**config.mk**
```make
export PLATFORM = asap7
export DESIGN_NAME = water_level_tracker_flat
export DESIGN_NICKNAME = d
export VERILOG_FILES = /design/src/rtl/water_level_tracker_pkg.sv /design/src/rtl/water_level_tracker_if.sv /design/src/rtl/water_level_tracker_fsm.sv /design/src/rtl/water_level_tracker.sv /design/src/flat_wrapper.sv
export SDC_FILE = /design/constraint.sdc
export NUM_CORES = 1
export LEC_CHECK = 0
export BUFFER_PORTS_ARGS = -buffer_cell BUFx4_ASAP7_75t_R
export CAP_MARGIN = 20
export CORE_ASPECT_RATIO = 0.75
export CORE_MARGIN = 1
export CORE_UTILIZATION = 30
export CORNER = WC
export CTS_CLUSTER_DIAMETER = 15
export CTS_CLUSTER_SIZE = 40
export DETAILED_ROUTE_END_ITERATION = 8
export PLACE_DENSITY_LB_ADDON = 0.2
export SLEW_MARGIN = 20
export SYNTH_ARGS = -nofsm -noshare
export SYNTH_HDL_FRONTEND = slang
export SYNTH_HIERARCHICAL = 1
export SYNTH_MINIMUM_KEEP_SIZE = 0
export SYNTH_SLANG_ARGS = --single-unit
```
**constraint.sdc**
```tcl
# times in ps, capacitances in fF
create_clock -name clk -period 750 [get_ports clk]
set_input_delay 75 -clock clk [delete_from_list [all_inputs] [get_ports clk]]
set_output_delay 75 -clock clk [all_outputs]
set_load 0.5 [all_outputs]
```
**src/rtl/water_level_tracker_pkg.sv**
```systemverilog
// Shared level encodings, default thresholds and a threshold-ordering check
// for the water level tracker.
package water_level_tracker_pkg;

  typedef enum logic [1:0] {
    LVL_C = 2'b00,
    LVL_L = 2'b01,
    LVL_M = 2'b10,
    LVL_H = 2'b11
  } level_e;

  localparam int DEF_COUNT_W = 3;
  localparam int DEF_L_RISE  = 1;
  localparam int DEF_M_RISE  = 5;
  localparam int DEF_H_RISE  = 7;
  localparam int DEF_L_FALL  = 0;
  localparam int DEF_M_FALL  = 2;
  localparam int DEF_H_FALL  = 5;

  function automatic logic thresholds_legal(input int cw, input int lr, input int mr,
                                            input int hr, input int lf, input int mf,
                                            input int hf);
    return (lf < lr) && (mf < mr) && (hf < hr) &&
           (lr <= mr) && (mr <= hr) && (hr <= ((2 ** cw) - 1));
  endfunction

endpackage

```
**src/rtl/water_level_tracker_if.sv**
```systemverilog
// Pulse inputs and level/volume outputs of the water level tracker.
interface water_level_tracker_if #(parameter int COUNT_W = 3);

  logic               enable;
  logic               fill;
  logic               drain;
  logic [COUNT_W-1:0] count;
  logic               direction;
  logic [1:0]         water_box;
  logic               level_chg;
  logic               overflow;
  logic               underflow;
  logic               pump_req;

  modport master (
    output enable, fill, drain,
    input  count, direction, water_box, level_chg, overflow, underflow, pump_req
  );

  modport slave (
    input  enable, fill, drain,
    output count, direction, water_box, level_chg, overflow, underflow, pump_req
  );

endinterface

```
**src/rtl/water_level_tracker_fsm.sv**
```systemverilog
// Hysteretic C/L/M/H level state machine driven by the registered volume
// count; also produces the level-change pulse and the pump request.
module water_level_fsm
  import water_level_tracker_pkg::*;
#(
  parameter int COUNT_W = DEF_COUNT_W
) (
  input  logic               clk,
  input  logic               rst_n,
  input  logic               enable,
  input  logic [COUNT_W-1:0] count,
  input  logic [COUNT_W-1:0] l_rise,
  input  logic [COUNT_W-1:0] m_rise,
  input  logic [COUNT_W-1:0] h_rise,
  input  logic [COUNT_W-1:0] l_fall,
  input  logic [COUNT_W-1:0] m_fall,
  input  logic [COUNT_W-1:0] h_fall,
  output logic [1:0]         water_box,
  output logic               level_chg,
  output logic               pump_req
);

  level_e state_r;
  level_e next_s;
  logic   level_chg_r;
  logic   pump_req_r;
  logic   pump_next_s;

  // Next level (single step, hysteresis band holds) and pump command.
  always_comb begin
    next_s      = state_r;
    pump_next_s = pump_req_r;
    if (enable) begin
      case (state_r)
        LVL_C: begin
          if (count >= l_rise) next_s = LVL_L;
          else                 next_s = LVL_C;
        end
        LVL_L: begin
          if (count >= m_rise)      next_s = LVL_M;
          else if (count <= l_fall) next_s = LVL_C;
          else                      next_s = LVL_L;
        end
        LVL_M: begin
          if (count >= h_rise)      next_s = LVL_H;
          else if (count <= m_fall) next_s = LVL_L;
          else                      next_s = LVL_M;
        end
        LVL_H: begin
          if (count <= h_fall) next_s = LVL_M;
          else                 next_s = LVL_H;
        end
        default: next_s = LVL_C;
      endcase
      case (next_s)
        LVL_C, LVL_L: pump_next_s = 1'b1;
        LVL_H:        pump_next_s = 1'b0;
        default:      pump_next_s = pump_req_r;
      endcase
    end else begin
      next_s      = state_r;
      pump_next_s = pump_req_r;
    end
  end

  // Level, change pulse and pump registers.
  always_ff @(posedge clk or negedge rst_n) begin
    if (!rst_n) begin
      state_r     <= LVL_C;
      level_chg_r <= 1'b0;
      pump_req_r  <= 1'b1;
    end else begin
      state_r     <= next_s;
      level_chg_r <= (next_s != state_r);
      pump_req_r  <= pump_next_s;
    end
  end

  assign water_box = state_r;
  assign level_chg = level_chg_r;
  assign pump_req  = pump_req_r;

endmodule

```
**src/rtl/water_level_tracker.sv**
```systemverilog
// Saturating fill/drain volume counter with direction tracking and flag
// pulses, feeding the hysteretic level state machine.
module water_level_tracker
  import water_level_tracker_pkg::*;
#(
  parameter int COUNT_W = DEF_COUNT_W,
  parameter int L_RISE  = DEF_L_RISE,
  parameter int M_RISE  = DEF_M_RISE,
  parameter int H_RISE  = DEF_H_RISE,
  parameter int L_FALL  = DEF_L_FALL,
  parameter int M_FALL  = DEF_M_FALL,
  parameter int H_FALL  = DEF_H_FALL
) (
  input  logic                  clk,
  input  logic                  rst_n,
  water_level_tracker_if.slave  bus
);

  localparam logic [COUNT_W-1:0] CMAX = {COUNT_W{1'b1}};
  localparam logic [COUNT_W-1:0] ONE  = COUNT_W'(1);

  generate
    if (!thresholds_legal(COUNT_W, L_RISE, M_RISE, H_RISE, L_FALL, M_FALL, H_FALL)) begin : g_bad_thresholds
      $error("water_level_tracker: illegal threshold ordering");
    end
  endgenerate

  logic [COUNT_W-1:0] count_r;
  logic [COUNT_W-1:0] count_next_s;
  logic               dir_r;
  logic               dir_next_s;
  logic               overflow_r;
  logic               overflow_s;
  logic               underflow_r;
  logic               underflow_s;

  // Counter update: simultaneous fill and drain cancel out.
  always_comb begin
    count_next_s = count_r;
    dir_next_s   = dir_r;
    overflow_s   = 1'b0;
    underflow_s  = 1'b0;
    if (bus.enable && bus.fill && !bus.drain) begin
      dir_next_s = 1'b1;
      if (count_r == CMAX) overflow_s = 1'b1;
      else                 count_next_s = count_r + ONE;
    end else if (bus.enable && bus.drain && !bus.fill) begin
      dir_next_s = 1'b0;
      if (count_r == {COUNT_W{1'b0}}) underflow_s = 1'b1;
      else                            count_next_s = count_r - ONE;
    end else begin
      count_next_s = count_r;
      dir_next_s   = dir_r;
    end
  end

  // Counter, direction and flag registers.
  always_ff @(posedge clk or negedge rst_n) begin
    if (!rst_n) begin
      count_r     <= {COUNT_W{1'b0}};
      dir_r       <= 1'b0;
      overflow_r  <= 1'b0;
      underflow_r <= 1'b0;
    end else begin
      count_r     <= count_next_s;
      dir_r       <= dir_next_s;
      overflow_r  <= overflow_s;
      underflow_r <= underflow_s;
    end
  end

  water_level_fsm #(.COUNT_W(COUNT_W)) u_fsm (
    .clk       (clk),
    .rst_n     (rst_n),
    .enable    (bus.enable),
    .count     (count_r),
    .l_rise    (COUNT_W'(L_RISE)),
    .m_rise    (COUNT_W'(M_RISE)),
    .h_rise    (COUNT_W'(H_RISE)),
    .l_fall    (COUNT_W'(L_FALL)),
    .m_fall    (COUNT_W'(M_FALL)),
    .h_fall    (COUNT_W'(H_FALL)),
    .water_box (bus.water_box),
    .level_chg (bus.level_chg),
    .pump_req  (bus.pump_req)
  );

  assign bus.count     = count_r;
  assign bus.direction = dir_r;
  assign bus.overflow  = overflow_r;
  assign bus.underflow = underflow_r;

endmodule

```
**src/flat_wrapper.sv**
```systemverilog
// flat-port wrapper written by rule: the top's interface ports become plain ports
module water_level_tracker_flat import water_level_tracker_pkg::*;
#(
  parameter int COUNT_W = DEF_COUNT_W,
  parameter int L_RISE  = DEF_L_RISE,
  parameter int M_RISE  = DEF_M_RISE,
  parameter int H_RISE  = DEF_H_RISE,
  parameter int L_FALL  = DEF_L_FALL,
  parameter int M_FALL  = DEF_M_FALL,
  parameter int H_FALL  = DEF_H_FALL
)
  (clk, rst_n, bus_enable, bus_fill, bus_drain, bus_count, bus_direction, bus_water_box, bus_level_chg, bus_overflow, bus_underflow, bus_pump_req);
  water_level_tracker_if #(.COUNT_W(COUNT_W)) bus_i ();
  input  logic clk;
  input  logic rst_n;
  input wire logic [$bits(bus_i.enable)-1:0] bus_enable;
  input wire logic [$bits(bus_i.fill)-1:0] bus_fill;
  input wire logic [$bits(bus_i.drain)-1:0] bus_drain;
  output wire logic [$bits(bus_i.count)-1:0] bus_count;
  output wire logic [$bits(bus_i.direction)-1:0] bus_direction;
  output wire logic [$bits(bus_i.water_box)-1:0] bus_water_box;
  output wire logic [$bits(bus_i.level_chg)-1:0] bus_level_chg;
  output wire logic [$bits(bus_i.overflow)-1:0] bus_overflow;
  output wire logic [$bits(bus_i.underflow)-1:0] bus_underflow;
  output wire logic [$bits(bus_i.pump_req)-1:0] bus_pump_req;
  assign bus_i.enable = bus_enable;
  assign bus_i.fill = bus_fill;
  assign bus_i.drain = bus_drain;
  assign bus_count = bus_i.count;
  assign bus_direction = bus_i.direction;
  assign bus_water_box = bus_i.water_box;
  assign bus_level_chg = bus_i.level_chg;
  assign bus_overflow = bus_i.overflow;
  assign bus_underflow = bus_i.underflow;
  assign bus_pump_req = bus_i.pump_req;
  water_level_tracker #(.COUNT_W(COUNT_W), .L_RISE(L_RISE), .M_RISE(M_RISE), .H_RISE(H_RISE), .L_FALL(L_FALL), .M_FALL(M_FALL), .H_FALL(H_FALL)) u_core (.clk(clk), .rst_n(rst_n), .bus(bus_i));
endmodule
```
**asap7_excerpts/config.mk**
```make
# Excerpt of asap7/config.mk
# The design's config.mk overrides what is set with ?=.
export DONT_USE_CELLS          = *x1p*_ASAP7* *xp*_ASAP7*
export DONT_USE_CELLS          += SDF* ICG*
export MIN_ROUTING_LAYER       ?= M2
export MIN_CLK_ROUTING_LAYER   ?= M4
export MAX_ROUTING_LAYER       ?= M7
```
**asap7_excerpts/tech.lef**
```lef
# Excerpt of asap7/lef/asap7_tech_1x_201209.lef
LAYER M2
  TYPE ROUTING ;
  DIRECTION HORIZONTAL ;
  WIDTH 0.018 ;
  PITCH 0.045 0.036 ;
END M2
LAYER M3
  TYPE ROUTING ;
  DIRECTION VERTICAL ;
  PITCH 0.036 ;
  WIDTH 0.018 ;
END M3
LAYER M4
  TYPE ROUTING ;
  DIRECTION HORIZONTAL ;
  PITCH 0.048 ;
  WIDTH 0.024 ;
END M4
LAYER M5
  TYPE ROUTING ;
  DIRECTION VERTICAL ;
  PITCH 0.048 ;
  WIDTH 0.024 ;
END M5
LAYER M6
  TYPE ROUTING ;
  DIRECTION HORIZONTAL ;
  PITCH 0.064 ;
  WIDTH 0.032 ;
END M6
LAYER M7
  TYPE ROUTING ;
  DIRECTION VERTICAL ;
  PITCH 0.064 ;
  WIDTH 0.032 ;
  TYPE ROUTING ;
  DIRECTION VERTICAL ;
END M7
# Excerpt of asap7/lef/asap7sc7p5t_28_R_1x_220121a.lef
SITE asap7sc7p5t
  CLASS CORE ;
  SIZE 0.054 BY 0.270 ;
END asap7sc7p5t
```
**asap7_excerpts/setRC.tcl**
```tcl
# Excerpt of asap7/setRC.tcl
# Resistance in kohm and capacitance in fF, per um of wire. Final timing uses extracted values instead.
set_layer_rc -layer M2 -resistance 4.62311E-02 -capacitance 1.84542E-01
set_layer_rc -layer M3 -resistance 3.63251E-02 -capacitance 1.53955E-01
set_layer_rc -layer M4 -resistance 2.03083E-02 -capacitance 1.89434E-01
set_layer_rc -layer M5 -resistance 1.93005E-02 -capacitance 1.71593E-01
set_layer_rc -layer M6 -resistance 1.18619E-02 -capacitance 1.76146E-01
set_layer_rc -layer M7 -resistance 1.25311E-02 -capacitance 1.47030E-01
set_wire_rc -signal -resistance 3.23151E-02 -capacitance 1.73323E-01
set_wire_rc -clock -resistance 5.13971E-02 -capacitance 1.44549E-01
```
**asap7_excerpts/cells.lib**
```liberty
/* Excerpt of the cell library that the flow read, with its values unchanged. It holds, for a
   selection of cell families, the type with the most instances after synthesis of run 1. It also
   covers part of the worst setup path after layout of run 1. Some of that path's arcs have their
   delay table, with only the index points near the path's slews and loads. Where several tables fit
   an arc's edges, the slowest sets its delay; tables that set no delay on this path are left out.
   All files have the units and conditions of the first. Other cells, attributes and tables are
   omitted. */
/* asap7/lib/NLDM/asap7sc7p5t_AO_RVT_SS_nldm_211120.lib.gz */
library (asap7sc7p5t_AO_RVT_SS_nldm_211120) {
  delay_model : table_lookup;
  capacitive_load_unit (1,ff);
  leakage_power_unit : "1pW";
  time_unit : "1ps";
  voltage_unit : "1V";
  nom_temperature : 100;
  nom_voltage : 0.63;
  operating_conditions (PVT_0P63V_100C) {
    process : 1;
    temperature : 100;
    voltage : 0.63;
  }
  lu_table_template (delay_template_7x7_x1) {
    variable_1 : input_net_transition;
    variable_2 : total_output_net_capacitance;
  }
  cell (AO221x1_ASAP7_75t_R) {
    area : 0.1458;
    pin (Y) {
      direction : output;
      function : "(A1 * A2) + (B1 * B2) + (C)";
      timing () {
        related_pin : "A2";
        timing_sense : positive_unate;
        timing_type : combinational;
        when : "(A1 * B1 * !B2 * !C)";
        cell_fall (delay_template_7x7_x1) {
          index_1 ("5, 10, 20");
          index_2 ("0.72, 1.44, 2.88, 5.76");
          values ( \
            "44.5022, 50.027, 59.0745, 74.6195", \
            "45.8792, 51.4081, 60.4842, 76.0376", \
            "48.1024, 53.6493, 62.7112, 78.2668" \
          );
        }
      }
    }
    pin (A1) {
      direction : input;
      capacitance : 0.437155;
      rise_capacitance : 0.434319;
      fall_capacitance : 0.437155;
    }
    pin (A2) {
      direction : input;
      capacitance : 0.404668;
      rise_capacitance : 0.403759;
      fall_capacitance : 0.404668;
    }
    pin (B1) {
      direction : input;
      capacitance : 0.483656;
      rise_capacitance : 0.483545;
      fall_capacitance : 0.483656;
    }
    pin (B2) {
      direction : input;
      capacitance : 0.451061;
      rise_capacitance : 0.451061;
      fall_capacitance : 0.44697;
    }
    pin (C) {
      direction : input;
      capacitance : 0.447895;
      rise_capacitance : 0.443705;
      fall_capacitance : 0.447895;
    }
  }
  cell (AO22x1_ASAP7_75t_R) {
    area : 0.13122;
    leakage_power () {
      value : 1510.12;
    }
    pin (Y) {
      direction : output;
      function : "(A1 * A2) + (B1 * B2)";
    }
    pin (A1) {
      direction : input;
      capacitance : 0.347415;
      rise_capacitance : 0.347415;
      fall_capacitance : 0.346017;
    }
    pin (A2) {
      direction : input;
      capacitance : 0.380679;
      rise_capacitance : 0.378304;
      fall_capacitance : 0.380679;
    }
    pin (B1) {
      direction : input;
      capacitance : 0.36981;
      rise_capacitance : 0.36981;
      fall_capacitance : 0.365026;
    }
    pin (B2) {
      direction : input;
      capacitance : 0.395381;
      rise_capacitance : 0.395381;
      fall_capacitance : 0.395198;
    }
  }
  cell (AOI21x1_ASAP7_75t_R) {
    area : 0.11664;
    pin (Y) {
      direction : output;
      function : "(!A1 * !B) + (!A2 * !B)";
      timing () {
        related_pin : "A2";
        timing_sense : negative_unate;
        timing_type : combinational;
        cell_rise (delay_template_7x7_x1) {
          index_1 ("20, 40, 80");
          index_2 ("0.36, 0.72");
          values ( \
            "16.424, 18.8221", \
            "19.9613, 22.8421", \
            "24.6821, 28.2825" \
          );
        }
      }
    }
    pin (A1) {
      direction : input;
      capacitance : 1.02945;
      rise_capacitance : 1.02081;
      fall_capacitance : 1.02945;
    }
    pin (A2) {
      direction : input;
      capacitance : 0.885352;
      rise_capacitance : 0.885352;
      fall_capacitance : 0.883103;
    }
    pin (B) {
      direction : input;
      capacitance : 1.06635;
      rise_capacitance : 1.06635;
      fall_capacitance : 1.06424;
    }
  }
}
/* asap7/lib/NLDM/asap7sc7p5t_INVBUF_RVT_SS_nldm_220122.lib.gz */
library (asap7sc7p5t_INVBUF_RVT_SS_nldm_211120) {
  lu_table_template (delay_template_7x7_x1) {
    variable_1 : input_net_transition;
    variable_2 : total_output_net_capacitance;
  }
  cell (INVx1_ASAP7_75t_R) {
    area : 0.04374;
    leakage_power () {
      value : 707.158;
    }
    pin (Y) {
      direction : output;
      function : "!A";
    }
    pin (A) {
      direction : input;
      capacitance : 0.578766;
      rise_capacitance : 0.578766;
      fall_capacitance : 0.578112;
    }
  }
  cell (INVx2_ASAP7_75t_R) {
    area : 0.05832;
    pin (Y) {
      direction : output;
      function : "!A";
      timing () {
        related_pin : "A";
        timing_sense : negative_unate;
        timing_type : combinational;
        cell_fall (delay_template_7x7_x1) {
          index_1 ("20, 40, 80");
          index_2 ("1.44, 2.88, 5.76");
          values ( \
            "12.669, 16.7959, 23.8112", \
            "17.0873, 22.8326, 31.5101", \
            "23.0666, 31.2309, 43.3065" \
          );
        }
      }
    }
    pin (A) {
      direction : input;
      capacitance : 1.10936;
      rise_capacitance : 1.10936;
      fall_capacitance : 1.10765;
    }
  }
}
/* asap7/lib/NLDM/asap7sc7p5t_OA_RVT_SS_nldm_211120.lib.gz */
library (asap7sc7p5t_OA_RVT_SS_nldm_211120) {
  lu_table_template (delay_template_7x7_x1) {
    variable_1 : input_net_transition;
    variable_2 : total_output_net_capacitance;
  }
  cell (OA211x2_ASAP7_75t_R) {
    area : 0.11664;
    pin (Y) {
      direction : output;
      function : "(A1 * B * C) + (A2 * B * C)";
      timing () {
        related_pin : "A1";
        timing_sense : positive_unate;
        timing_type : combinational;
        cell_fall (delay_template_7x7_x1) {
          index_1 ("10, 20, 40, 80");
          index_2 ("1.44, 2.88, 5.76");
          values ( \
            "49.9649, 56.0692, 65.7736", \
            "52.2261, 58.3237, 67.9616", \
            "56.8861, 62.9885, 72.6912", \
            "65.9658, 72.1268, 81.8807" \
          );
        }
      }
    }
    pin (A1) {
      direction : input;
      capacitance : 0.452518;
      rise_capacitance : 0.450054;
      fall_capacitance : 0.452518;
    }
    pin (A2) {
      direction : input;
      capacitance : 0.481403;
      rise_capacitance : 0.481403;
      fall_capacitance : 0.480953;
    }
    pin (B) {
      direction : input;
      capacitance : 0.364942;
      rise_capacitance : 0.364942;
      fall_capacitance : 0.359935;
    }
    pin (C) {
      direction : input;
      capacitance : 0.375156;
      rise_capacitance : 0.375156;
      fall_capacitance : 0.368269;
    }
  }
}
/* asap7/lib/NLDM/asap7sc7p5t_SEQ_RVT_SS_nldm_220123.lib */
library (asap7sc7p5t_SEQ_RVT_SS_nldm_220123) {
  lu_table_template (delay_template_7x7) {
    variable_1 : input_net_transition;
    variable_2 : total_output_net_capacitance;
  }
  cell (DFFASRHQNx1_ASAP7_75t_R) {
    area : 0.37908;
    leakage_power () {
      value : 4004.39;
    }
    pin (QN) {
      direction : output;
      function : "IQN";
      timing () {
        related_pin : "CLK";
        timing_sense : non_unate;
        timing_type : rising_edge;
        cell_fall (delay_template_7x7) {
          index_1 ("20, 40");
          index_2 ("2.88, 5.76");
          values ( \
            "109.433, 129.978", \
            "116.347, 136.878" \
          );
        }
      }
    }
    pin (CLK) {
      direction : input;
      capacitance : 0.433982;
      rise_capacitance : 0.433982;
      fall_capacitance : 0.433396;
    }
    pin (D) {
      direction : input;
      capacitance : 0.527811;
      rise_capacitance : 0.527811;
      fall_capacitance : 0.521693;
    }
    pin (RESETN) {
      direction : input;
      capacitance : 0.704025;
      rise_capacitance : 0.704025;
      fall_capacitance : 0.701066;
    }
    pin (SETN) {
      direction : input;
      capacitance : 1.02641;
      rise_capacitance : 1.02641;
      fall_capacitance : 1.0259;
    }
    ff (IQN,IQNN) {
      clear : "!SETN";
      clocked_on : "CLK";
      next_state : "!D";
      preset : "!RESETN";
    }
  }
}
```
======== Use of the excerpt's cells after synthesis of run 1 ========
instances and area
  library cell                   number  area (µm²)
  INVx1                          16      0.700
  DFFASRHQNx1                    10      3.791
  AO22x1                         6       0.787
  OA211x2                        6       0.700
  INVx2                          5       0.292
  AOI21x1                        4       0.467
  AO221x1                        1       0.146
  types not in the excerpt (26)  43      4.928
  total                          91      11.810

======== Slew, load and delay along the final worst setup path of run 1 ========
With extracted wires. A load is pins plus wire; the timer also models wire resistance, so a delay can differ from the table's value at that load.
start of the path
  path type ............................... register to register
  launch clock arrival .................... 56.5 ps
arcs
  library cell  timing arc  transitions  wire delay to the input (ps)  slew at the input (ps)  output load (fF)  cell delay (ps)
  DFFASRHQNx1   CLK->QN     rise->fall   0.0                           26.6                    5.61              130.8
  INVx4         A->Y        fall->rise   0.7                           87.7                    6.31              37.2
  INVx2         A->Y        rise->fall   0.8                           46.6                    1.88              19.9
  OA211x2       C->Y        fall->fall   0.2                           21.1                    1.81              62.2
  OA211x2       A1->Y       fall->fall   0.2                           26.2                    0.60              50.1
  AO221x1       A2->Y       fall->fall   0.1                           20.0                    1.62              54.7
  OA31x2        B1->Y       fall->fall   0.1                           29.8                    1.80              50.9
  AOI21x1       A2->Y       fall->rise   0.1                           22.4                    0.56              18.2
at the end point
  data arrival time ....................... 482.8 ps
  required time ........................... 778.3 ps
  slack ................................... 295.5 ps

==> metrics.md, run 1 <==
| Metric | Value |
|---|---|
| CP endpoint kind | `flop` |
| H-tree depth | `1` |
| R2R Setup Slk | `296 ps` |
| Root buffer cell | `BUFx2` |
| Avg Inst Size Synth | `0.1298 µm²` |
| Layout cell share with drive strength beyond 1 | `0.3643` |
| Pre-CTS setup slack | `295.8 ps` |
| CTS Hold Bufs | `0` |
| Final worst-path cycle share | `0.6060` |
| Slew headroom | `0.6589` |
| Status | `finished, final reports clean` |
| Critical Path RT | `about 800 ps` |
| WL per Instance | `~1.2 µm` |
| Reg clk slew, reported paths | `27 ps` |
| Max layer used | `M5` |
| Sequential area share after synthesis | `0.3210` |
| Syn Inst Count | `91` |
| Pre-antenna DRT Iters | `2` |
| Setup WS post-layout | `295.5 ps` |
| Row cnt | `19` |
| CTS resizes | `0` |
| Vias in the first global route | `between 800 and 900` |
| Leakage | `140.4 nW` |
| Startpoint Class | `flop` |
| Total number of vias | `roughly 900` |
| Global-route wire length before repair | `357 µm` |
| Starting Density | `0.3205` |
| Worst EP arrival | `483 ps` |
| Nets | `148` |
| Crit Path Category | `flop to flop` |
| RSZ-0062 raised after global routing | `false` |
| Min-Delay Path Class | `primary input to asynchronous set/reset pin` |
| Ys Warns | `34` |
| Fin. Hold Viols | `0` |
| Final wirelength | `approximately 210 µm` |
| M4 wire len | `19 µm` |
| Largest net degree at the start of global routing | `11` |
| Diode count | `0` |
| DR iter-0 viols | `42` |
| Final setup violation count | `0` |
| Pwr Density | `5587 nW/µm²` |
| Synthesis-to-layout area growth | `35.18%` |
| Reg2Reg Capture Point | `u_core/u_fsm/water_box[0]` |
| Gpl congestion | `0.4846` |
| Fin Setup TNS | `0 ps` |
| Die W | `9.244 µm` |
| Clock skew | `3.239 ps` |
| FF-to-FF path depth | `7` |
| Max-cap violations | `0` |
| Setup Buffers After CTS | `0` |
| CTS Buf Count | `3` |
| Reg2reg start | `u_core/bus.count[0]` |
| Later-pin clock latency in the skew report | `57 ps` |
| Post-layout minimum cycle time | `454.5 ps` |
| DIE AREA | `a little under 70 µm²` |
| Routed M2 length | `98 µm` |
| Post-Syn Area | `11.81 µm²` |
| GRT Total Usage | `0.03925` |
| CTS tree | `done` |
| PortBufs | `14` |
| Post-DP HPWL | `175.2 µm` |
| Vias per inst | `~5.0` |
| DR WL M3 | `87 µm` |
| Largest fanout on the critical path | `8` |
| Yosys cell types | `33` |
| Ports | `15` |
| Fmax | `2200 MHz` |
| Grt ovf | `0` |
| Peak supply drop | `0.001293 V` |
| Max Slew Vio Count | `0` |
| Layout fillers | `between 200 and 250` |
| Flops & latches, synth | `10` |
| Die Ht | `roughly 7.4 µm` |
| Tightest Pin Transition | `109.2 ps` |
| Post-route ant nets | `0` |
| Clock Path Buffers | `2` |
| CORE AREA | `around 37 µm²` |
| DRC violations left | `0` |
| Clock Sinks | `10` |
[cell usage in the layout (no fill, tap or decap), types with 2 or more instances in the layout]
| master | netlist | routed |
|---|---|---|
| OAI21x1 | 4 | 4 |
| TIEHIx1 | 2 | 23 |
| OA211x2 | 6 | 6 |
| OR3x1 | 2 | 2 |
| INVx1 | 16 | 16 |
| AOI21x1 | 4 | 4 |
| BUFx2 | 0 | 3 |
| INVx2 | 5 | 5 |
| BUFx4 | 0 | 14 |
| XNOR2x1 | 2 | 2 |
| AND2x2 | 2 | 2 |
| OA21x2 | 4 | 4 |
| AO32x1 | 2 | 2 |
| OA22x2 | 4 | 4 |
| INVx3 | 3 | 3 |
| TIELOx1 | 1 | 12 |
| AO22x1 | 6 | 6 |
| DFFASRHQNx1 | 10 | 10 |
| OR2x2 | 2 | 2 |
[Yosys cell counts]
master,count,area (µm²)
OA21x2,4,0.4082
OAI21x1,4,0.4666
INVx2,5,0.2916
AO22x1,6,0.7873
AO211x2,1,0.2333
MAJx2,1,0.1312
FAx1,1,0.2041
TIELOx1,1,0.04374
DFFASRHQNx1,10,3.791
OR3x1,2,0.1750
NOR2x1,1,0.08748
AND4x1,1,0.1021
AND4x2,1,0.1166
OR2x2,2,0.1750
INVx3,3,0.2187
INVx6,1,0.1166
AND3x2,1,0.1021
AO222x2,1,0.1750
INVx4,1,0.08748
OR4x1,1,0.1021
TIEHIx1,2,0.08748
NOR3x1,1,0.1604
AOI21x1,4,0.4666
AO221x1,1,0.1458
INVx1,16,0.6998
AND2x2,2,0.1750
AO32x1,2,0.2333
OA211x2,6,0.6998
XNOR2x1,2,0.3499
AO21x1,1,0.08748
AND3x1,1,0.08748
OA31x2,1,0.2187
OA22x2,4,0.5832
[stage by stage]
| stage | hold slack, ps | utilization | std cells | total power (W) | instance area [µm²] |
|---|---|---|---|---|---|
| final | 19.00 | 0.4333 | 178 | 0.00008920 | 15.97 |
| after global routing | 15.55 | 0.4333 | 178 | 0.00009318 | 15.97 |
| after CTS | 18.11 | 0.4333 | 178 | 0.00008957 | 15.97 |
| after detailed placement | 82.14 | 0.4274 | 175 | 0.00008261 | 15.75 |
| after global placement | 82.03 | 0.4274 | 175 | 0.00008230 | 15.75 |
| after floorplan | 32.16 | - | 123 | 0.00006881 | 13.21 |
[power breakdown]
part | switching (W) | leakage [nW] | total (W) | internal (W)
sequential | 0.00000665 | 24.0 | 0.0000254 | 0.0000187
combinational | 0.0000263 | 114 | 0.0000569 | 0.0000304
clock | 0.00000375 | 2.83 | 0.00000695 | 0.00000319
[layout make-up]
cell class	count	area, µm²	area share
inverter	26	1.414	0.08858
tap	38	1.108	0.06941
tie	35	1.531	0.09589
clock buffer	3	0.2187	0.01370
timing repair buffer	14	1.429	0.08950
sequential	10	3.791	0.2374
multi-input combinational	52	6.474	0.4055
[layer usage]
layer,vias up,global-route usage
M6,0,0
M4,8,0.01814
M2,474,0.09942
M3,39,0.06114
M5,0,0.01593
M1,375,-
M7,-,0
[worst max-delay path, stage by stage (launching register included)]
cell	delay, ps
DFFASRHQNx1	131
INVx4	37
INVx2	20
OA211x2	62
OA211x2	50
AO221x1	55
OA31x2	51
AOI21x1	18
[flip-flops by register name, indices dropped and copies added (netlist names)]
signal                  flops
u_core/bus.overflow         1
u_core/u_fsm/pump_req       1
u_core/u_fsm/level_chg      1
u_core/u_fsm/water_box      2
u_core/bus.underflow        1
u_core/bus.direction        1
u_core/bus.count            3
[worst max path at each step]
stage / from / endpoint / slack (ps)
floorplan: u_core/bus.count[0] / u_core/u_fsm/water_box[0] / 314
global placement: u_core/bus.count[0] / u_core/u_fsm/water_box[0] / 298
detailed placement: u_core/bus.count[0] / u_core/u_fsm/water_box[0] / 296
CTS: u_core/bus.count[0] / u_core/u_fsm/water_box[0] / 294
global route: u_core/bus.count[0] / u_core/u_fsm/water_box[0] / 282
finish: u_core/bus.count[0] / u_core/u_fsm/water_box[0] / 296
[cells by family (layout without fill, tap and decap cells)]
family | count (synthesis) | after routing | share of synthesized area
AOI/OAI and AO/OA | 35 | 35 | 0.3815
buffers and inverters | 26 | 43 | 0.1198
and+or+nand+nor | 13 | 13 | 0.1086
DFF | 10 | 10 | 0.3210
other | 3 | 35 | 0.01111
adders and majority gates | 2 | 2 | 0.02840
xor gates and xnor gates | 2 | 2 | 0.02963
Note: power is estimated with default switching activity, not from simulation.
==> run 2: changes to the inputs <==
==> constraint.sdc (replaced) <==
# times in ps, capacitances in fF
create_clock -name clk -period 410 [get_ports clk]
set_input_delay 41 -clock clk [delete_from_list [all_inputs] [get_ports clk]]
set_output_delay 41 -clock clk [all_outputs]
set_load 0.5 [all_outputs]
==> run 2 against run 1 <==
  * Non-clock buffer count grew 17
  * Via count grew 9.9%
  * Global-route usage grew 0.30 points
  * Sequential power grew 70%
  * Register-to-register slack lost 290 ps
  * Clock power grew to 2.8 times the previous value
==> metrics.md, run 2 (same netlist as run 1, synthesis figures left out) <==
| Metric | Value |
|---|---|
| Reg2reg start | `u_core/bus.count[0]` |
| Post-layout minimum cycle time | `409.2 ps` |
| Worst EP arrival | `439 ps` |
| Ports | `15` |
| Gate power share | `0.674` |
| Clock network fraction of design power | `0.102` |
| Vias in the first global route | `just over 900` |
| Setup WS post-layout | `0.7604 ps` |
| Die W | `9.244 µm` |
| Post-DP HPWL | `183.1 µm` |
| Synthesis-to-layout area growth | `48.15%` |
| Largest net degree at the start of global routing | `11` |
| Status | `finished, final reports clean` |
| CTS tree | `done` |
| Final wirelength | `218 µm` |
| Sw frac | `0.3806` |
| Area of the multi-input gates | `6.474 µm²` |
| Post-route ant nets | `0` |
| CTS Buf Count | `3` |
| Vias per inst | `5.026` |
| Pre-CTS setup slack | `-1.768 ps` |
| Reg clk slew, reported paths | `30 ps` |
| Pwr Density | `between 10000 and 15000 nW/µm²` |
| Starting Density | `0.3205` |
| Slew headroom | `0.6707` |
| RSZ-0062 raised after global routing | `true` |
| Crit Path Category | `flop to flop` |
| Finished Core Util | `0.4749` |
| Diode count | `0` |
| DRC violations left | `0` |
| CP endpoint kind | `flop` |
| Final worst-path cycle share | `0.9981` |
| Row cnt | `19` |
| CORE AREA | `36.84 µm²` |
| Most common cell after layout, fill and taps aside | `TIEHIx1` |
| H-tree depth | `1` |
| Gpl congestion | `around 0.50` |
| P_int | `approximately 0.00012 W` |
| PnR Total Power | `roughly 0.00019 W` |
| P_sw | `0.00007352 W` |
| Total number of vias | `a little under 1000` |
| Fmax | `2444 MHz` |
| Clock skew | `3.079 ps` |
| Nets | `165` |
| Global-route wire length before repair | `388 µm` |
| Fin. Hold Viols | `0` |
| Sequential Power Share | `0.223` |
| Leakage | `164.4 nW` |
| Largest Register | `u_core/bus.count` |
| Commonest non-fill, non-tap cells in the layout | `TIEHIx1, BUFx2, INVx1, BUFx4, TIELOx1` |
| DR WL M3 | `roughly 96 µm` |
| Die Ht | `7.433 µm` |
| Pre-antenna DRT Iters | `2` |
| DR iter-0 viols | `11` |
| WL per Instance | `1.112 µm` |
| Critical Path RT | `439 ps` |
| Clock Sinks | `10` |
| CTS resizes | `0` |
| Register Area | `3.791 µm²` |
| M4 wire len | `20 µm` |
| Largest register FFs | `3` |
| Later-pin clock latency in the skew report | `around 57 ps` |
| Layout cell share with drive strength beyond 1 | `0.4367` |
| Critical Path Start | `u_core/bus.count[0]` |
| Largest fanout on the critical path | `4` |
| Clock Path Buffers | `2` |
| Grt ovf | `0` |
| Max Slew Vio Count | `0` |
| Root buffer cell | `BUFx2` |
| Tightest Pin Transition | `105.4 ps` |
| Peak supply drop | `around 0.0028 V` |
| Min-Delay Path Class | `primary input to asynchronous set/reset pin` |
| Layout fillers | `roughly 190` |
| Startpoint Class | `flop` |
| Max-cap violations | `0` |
| PortBufs | `14` |
| Final setup violation count | `0` |
| Routed M2 length | `97 µm` |
| DIE AREA | `68.71 µm²` |
| Hold Worst Slack | `roughly 4.5 ps` |
| GRT Total Usage | `0.04225` |
==> run 2: cell count changes in the layout (fill, tap and decap cells not counted), sizes merged <==
cell | before | now
BUF | 17 | 35
==> run 2: layout make-up <==
| cell class | instances | share of cell area |
|---|---|---|
| Inverter | 26 | 0.08167 |
| Timing Repair Buffer | 31 | 0.1583 |
| Tap cell | 38 | 0.06333 |
| Tie cell | 35 | 0.08750 |
| Clock buffer | 4 | 0.02250 |
| Multi-Input combinational cell | 52 | 0.3700 |
| Sequential cell | 10 | 0.2167 |
==> run 2: final timing paths <==
path                                                  end  slack, ps  cells past startpoint
worst min-delay path                  u_core/bus.overflow          4                      2
worst max-delay path            u_core/u_fsm/water_box[0]        0.8                      7
worst max register to register  u_core/u_fsm/water_box[0]        0.8                      7
worst min register to register       u_core/bus.direction         83                      1
max in group asynchronous           u_core/u_fsm/pump_req        370                      2
min in group clk                u_core/u_fsm/water_box[0]         10                      2
==> run 2: per-stage QoR <==
step | std cells | TNS, ps | instance area, µm²
2_1_floorplan | 123 | -36.86 | 13.22
3_3_place_gp | 186 | -2.214 | 16.58
3_5_place_dp | 186 | -1.768 | 16.58
4_1_cts | 192 | -0.6390 | 17.19
5_1_grt | 196 | -10.28 | 17.50
6_report | 196 | 0 | 17.50
==> run 2: power by group through the flow <==
stage          Clock [W]  Combinational (W)  Sequential (W)
3_5_place_dp           0           0.000121       0.0000438
2_1_floorplan          0          0.0000808       0.0000455
3_3_place_gp           0           0.000120       0.0000434
6_report       0.0000198           0.000130       0.0000432
4_1_cts        0.0000199           0.000125       0.0000432
5_1_grt        0.0000208           0.000138       0.0000437
==> run 2: metal layers <==
metal,share of wire,GRT usage,vias to the layer above
M1,-,-,412
M2,0.44,0.1000,525
M3,0.44,0.07563,41
M4,0.092,0.02048,7
M5,0.018,0.01103,0
M6,0,0,0
M7,0,0,-
==> run 2: timing repair <==
action	4_1_cts	5_1_grt
setup buffers	1	4
hold buffers	1	0
endpoints found under the hold margin	10	0
setup endpoints to repair	1	3
pin swaps	0	5
==> run 2: critical path, cell delays in order, from the launching register on <==
cell and delay (ps):
DFFASRHQNx1 115, INVx4 24, INVx3 14, OA211x2 57, OA211x2 49, AO221x1 52
OA31x2 50, AOI21x1 20
==> run 3: changes to the inputs <==
==> constraint.sdc (replaced) <==
# times in ps, capacitances in fF
create_clock -name clk -period 506 [get_ports clk]
set_input_delay 50.6 -clock clk [delete_from_list [all_inputs] [get_ports clk]]
set_output_delay 50.6 -clock clk [all_outputs]
set_load 0.5 [all_outputs]
==> run 3 against run 2 <==
  * Clock power down 18%
  * Die area is the same
  * Sequential power fell by 16%
  * Wire length is 3.2% lower
  * Flip-flop and latch count did not move
  * Via count down 7.7%
  * Register-to-register slack improved by 54 ps
  * Sequential share of layout area rose by 1.6 points
  * Worst setup slack improved by 54 ps
  * Clock skew decreased by 0.75 ps
  * Final cell count is 7.7% lower
  * Critical endpoint unchanged
  * Fmax decreased by 9.4%
==> metrics.md, run 3 (same netlist as run 1, synthesis figures left out) <==
| Metric | Value |
|---|---|
| Status | `finished, final reports clean` |
| Die Ht | `approximately 7.4 µm` |
| DR iter-0 viols | `27` |
| Leakage | `145.6 nW` |
| RSZ-0062 raised after global routing | `false` |
| Vias in the first global route | `865` |
| Most prevalent standard cell on the critical path | `OA211x2` |
| Ports | `15` |
| Largest net degree at the start of global routing | `11` |
| Post-route ant nets | `0` |
| Diode count | `0` |
| Crit Path Category | `flop to flop` |
| Setup Buffers After CTS | `0` |
| Layout cell share with drive strength beyond 1 | `0.3776` |
| FF-to-FF path depth | `7` |
| Global-route wire length before repair | `372 µm` |
| Fin Setup TNS | `0 ps` |
| H-tree depth | `1` |
| Final setup violation count | `0` |
| Finished Core Util | `0.4420` |
| Vias per inst | `5.022` |
| Post-DP HPWL | `175.7 µm` |
| Clock Sinks | `10` |
| Nets | `150` |
| Later-pin clock latency in the skew report | `between 50 and 60 ps` |
| Max-cap violations | `0` |
| Crit-path slowest cell | `DFFASRHQNx1` |
| Startpoint Class | `flop` |
| Fmax | `2214 MHz` |
| Worst-path cell chain | `INVx4, INVx2, OA211x2, OA211x2, AO221x1, OA31x2, AOI21x1` |
| Final wirelength | `211 µm` |
| Final worst-path cycle share | `0.8927` |
| CTS Buf Count | `3` |
| Row cnt | `19` |
| DRC violations left | `0` |
| Commonest non-fill, non-tap cells in the layout | `TIEHIx1, INVx1, BUFx4, TIELOx1, DFFASRHQNx1` |
| Reg2reg start | `u_core/bus.count[0]` |
| CP endpoint kind | `flop` |
| Pwr Density | `8506 nW/µm²` |
| Fin. Hold Viols | `0` |
| Worst EP arrival | `482 ps` |
| R2R Setup Slk | `approximately 54 ps` |
| Register Area | `3.791 µm²` |
| Min-Delay Path Class | `primary input to asynchronous set/reset pin` |
| Reg2Reg Capture Point | `u_core/u_fsm/water_box[0]` |
| Synthesis-to-layout area growth | `37.90%` |
| Post-layout minimum cycle time | `451.7 ps` |
| Area of the multi-input gates | `6.474 µm²` |
| Largest stage delay on the critical path | `131 ps` |
| Grt ovf | `0` |
| PortBufs | `14` |
| Largest register FFs | `3` |
| Critical Path RT | `between 500 and 600 ps` |
| Peak supply drop | `0.001989 V` |
| PnR Total Power | `approximately 0.00014 W` |
| CORE AREA | `36.84 µm²` |
| Total number of vias | `909` |
| Hold Worst Slack | `13.50 ps` |
| Max Slew Vio Count | `0` |
| Clock skew | `2.327 ps` |
| Die W | `9.244 µm` |
| Most common cell after layout, fill and taps aside | `TIEHIx1` |
| Pre-antenna DRT Iters | `3` |
| Slew headroom | `0.6592` |
| Root buffer cell | `BUFx2` |
| Largest Register | `u_core/bus.count` |
| GRT Total Usage | `0.04080` |
| Layout fillers | `219` |
| Clock Path Buffers | `2` |
| Tightest Pin Transition | `109.1 ps` |
| CTS tree | `done` |
| Starting Density | `0.3205` |
| Largest fanout on the critical path | `8` |
| WL per Instance | `1.166 µm` |
| DIE AREA | `68.71 µm²` |
| Gpl congestion | `0.4958` |
| Reg clk slew, reported paths | `32 ps` |
## run 3: changes by cell type in the layout (fill, tap and decap cells not counted), sizes merged
cell | previous run | this run
BUF | 35 | 20
## run 3: area by class of cell
| type | count | share of cell area |
|---|---|---|
| tap | 38 | 0.06804 |
| inverter | 26 | 0.08684 |
| tie | 35 | 0.09400 |
| sequential | 10 | 0.2328 |
| timing repair buffer | 16 | 0.09669 |
| multi-input combinational | 52 | 0.3975 |
| clock buffer | 4 | 0.02417 |
## run 3: what timing repair did
action | CTS | global route
endpoints found under the hold margin | 10 | 0
gates resized for setup | 0 | 0
setup endpoints to repair | 0 | 0
hold buffers | 1 | 0
## run 3: critical path: cells and delay by family (launching register included)
family / cells / cell delay [ps]
AOI/OAI and AO/OA: 5 / 236
DFF: 1 / 131
buffers and inverters: 2 / 57
## run 3: where the power goes
group	switching (W)	internal, W
Clock	0.00000633	0.00000989
Sequential	0.00000869	0.0000277
Combinational	0.0000399	0.0000458
Total	0.0000550	0.0000834
## run 3: worst max path at each step
stage,startpoint,to,slack [ps],cells past startpoint
final,u_core/bus.count[0],u_core/u_fsm/water_box[0],54,7
after global routing,u_core/bus.count[1],u_core/u_fsm/water_box[0],40,7
after CTS,u_core/bus.count[0],u_core/u_fsm/water_box[0],52,7
after detailed placement,u_core/bus.count[0],u_core/u_fsm/water_box[0],53,7
after global placement,u_core/bus.count[0],u_core/u_fsm/water_box[0],60,7
after floorplan,u_core/bus.count[0],u_core/u_fsm/water_box[0],70,7
## run 3: stage by stage
step	std cells	cell area [µm²]	setup WS [ps]
floorplan	123	13.21	70.15
global placement	176	15.82	60.03
detailed placement	176	15.82	53.42
CTS	181	16.29	52.48
global route	181	16.29	40.40
finish	181	16.29	54.29
## run 3: routing by layer
layer,routed length [µm],share of wire,global-route usage,vias to the layer above
M6,0,0,0,0
M7,0,0,0,-
M5,5,0.024,0.01348,0
M4,18,0.085,0.01989,5
M1,-,-,-,381
M2,94,0.45,0.09842,482
M3,92,0.44,0.06929,41
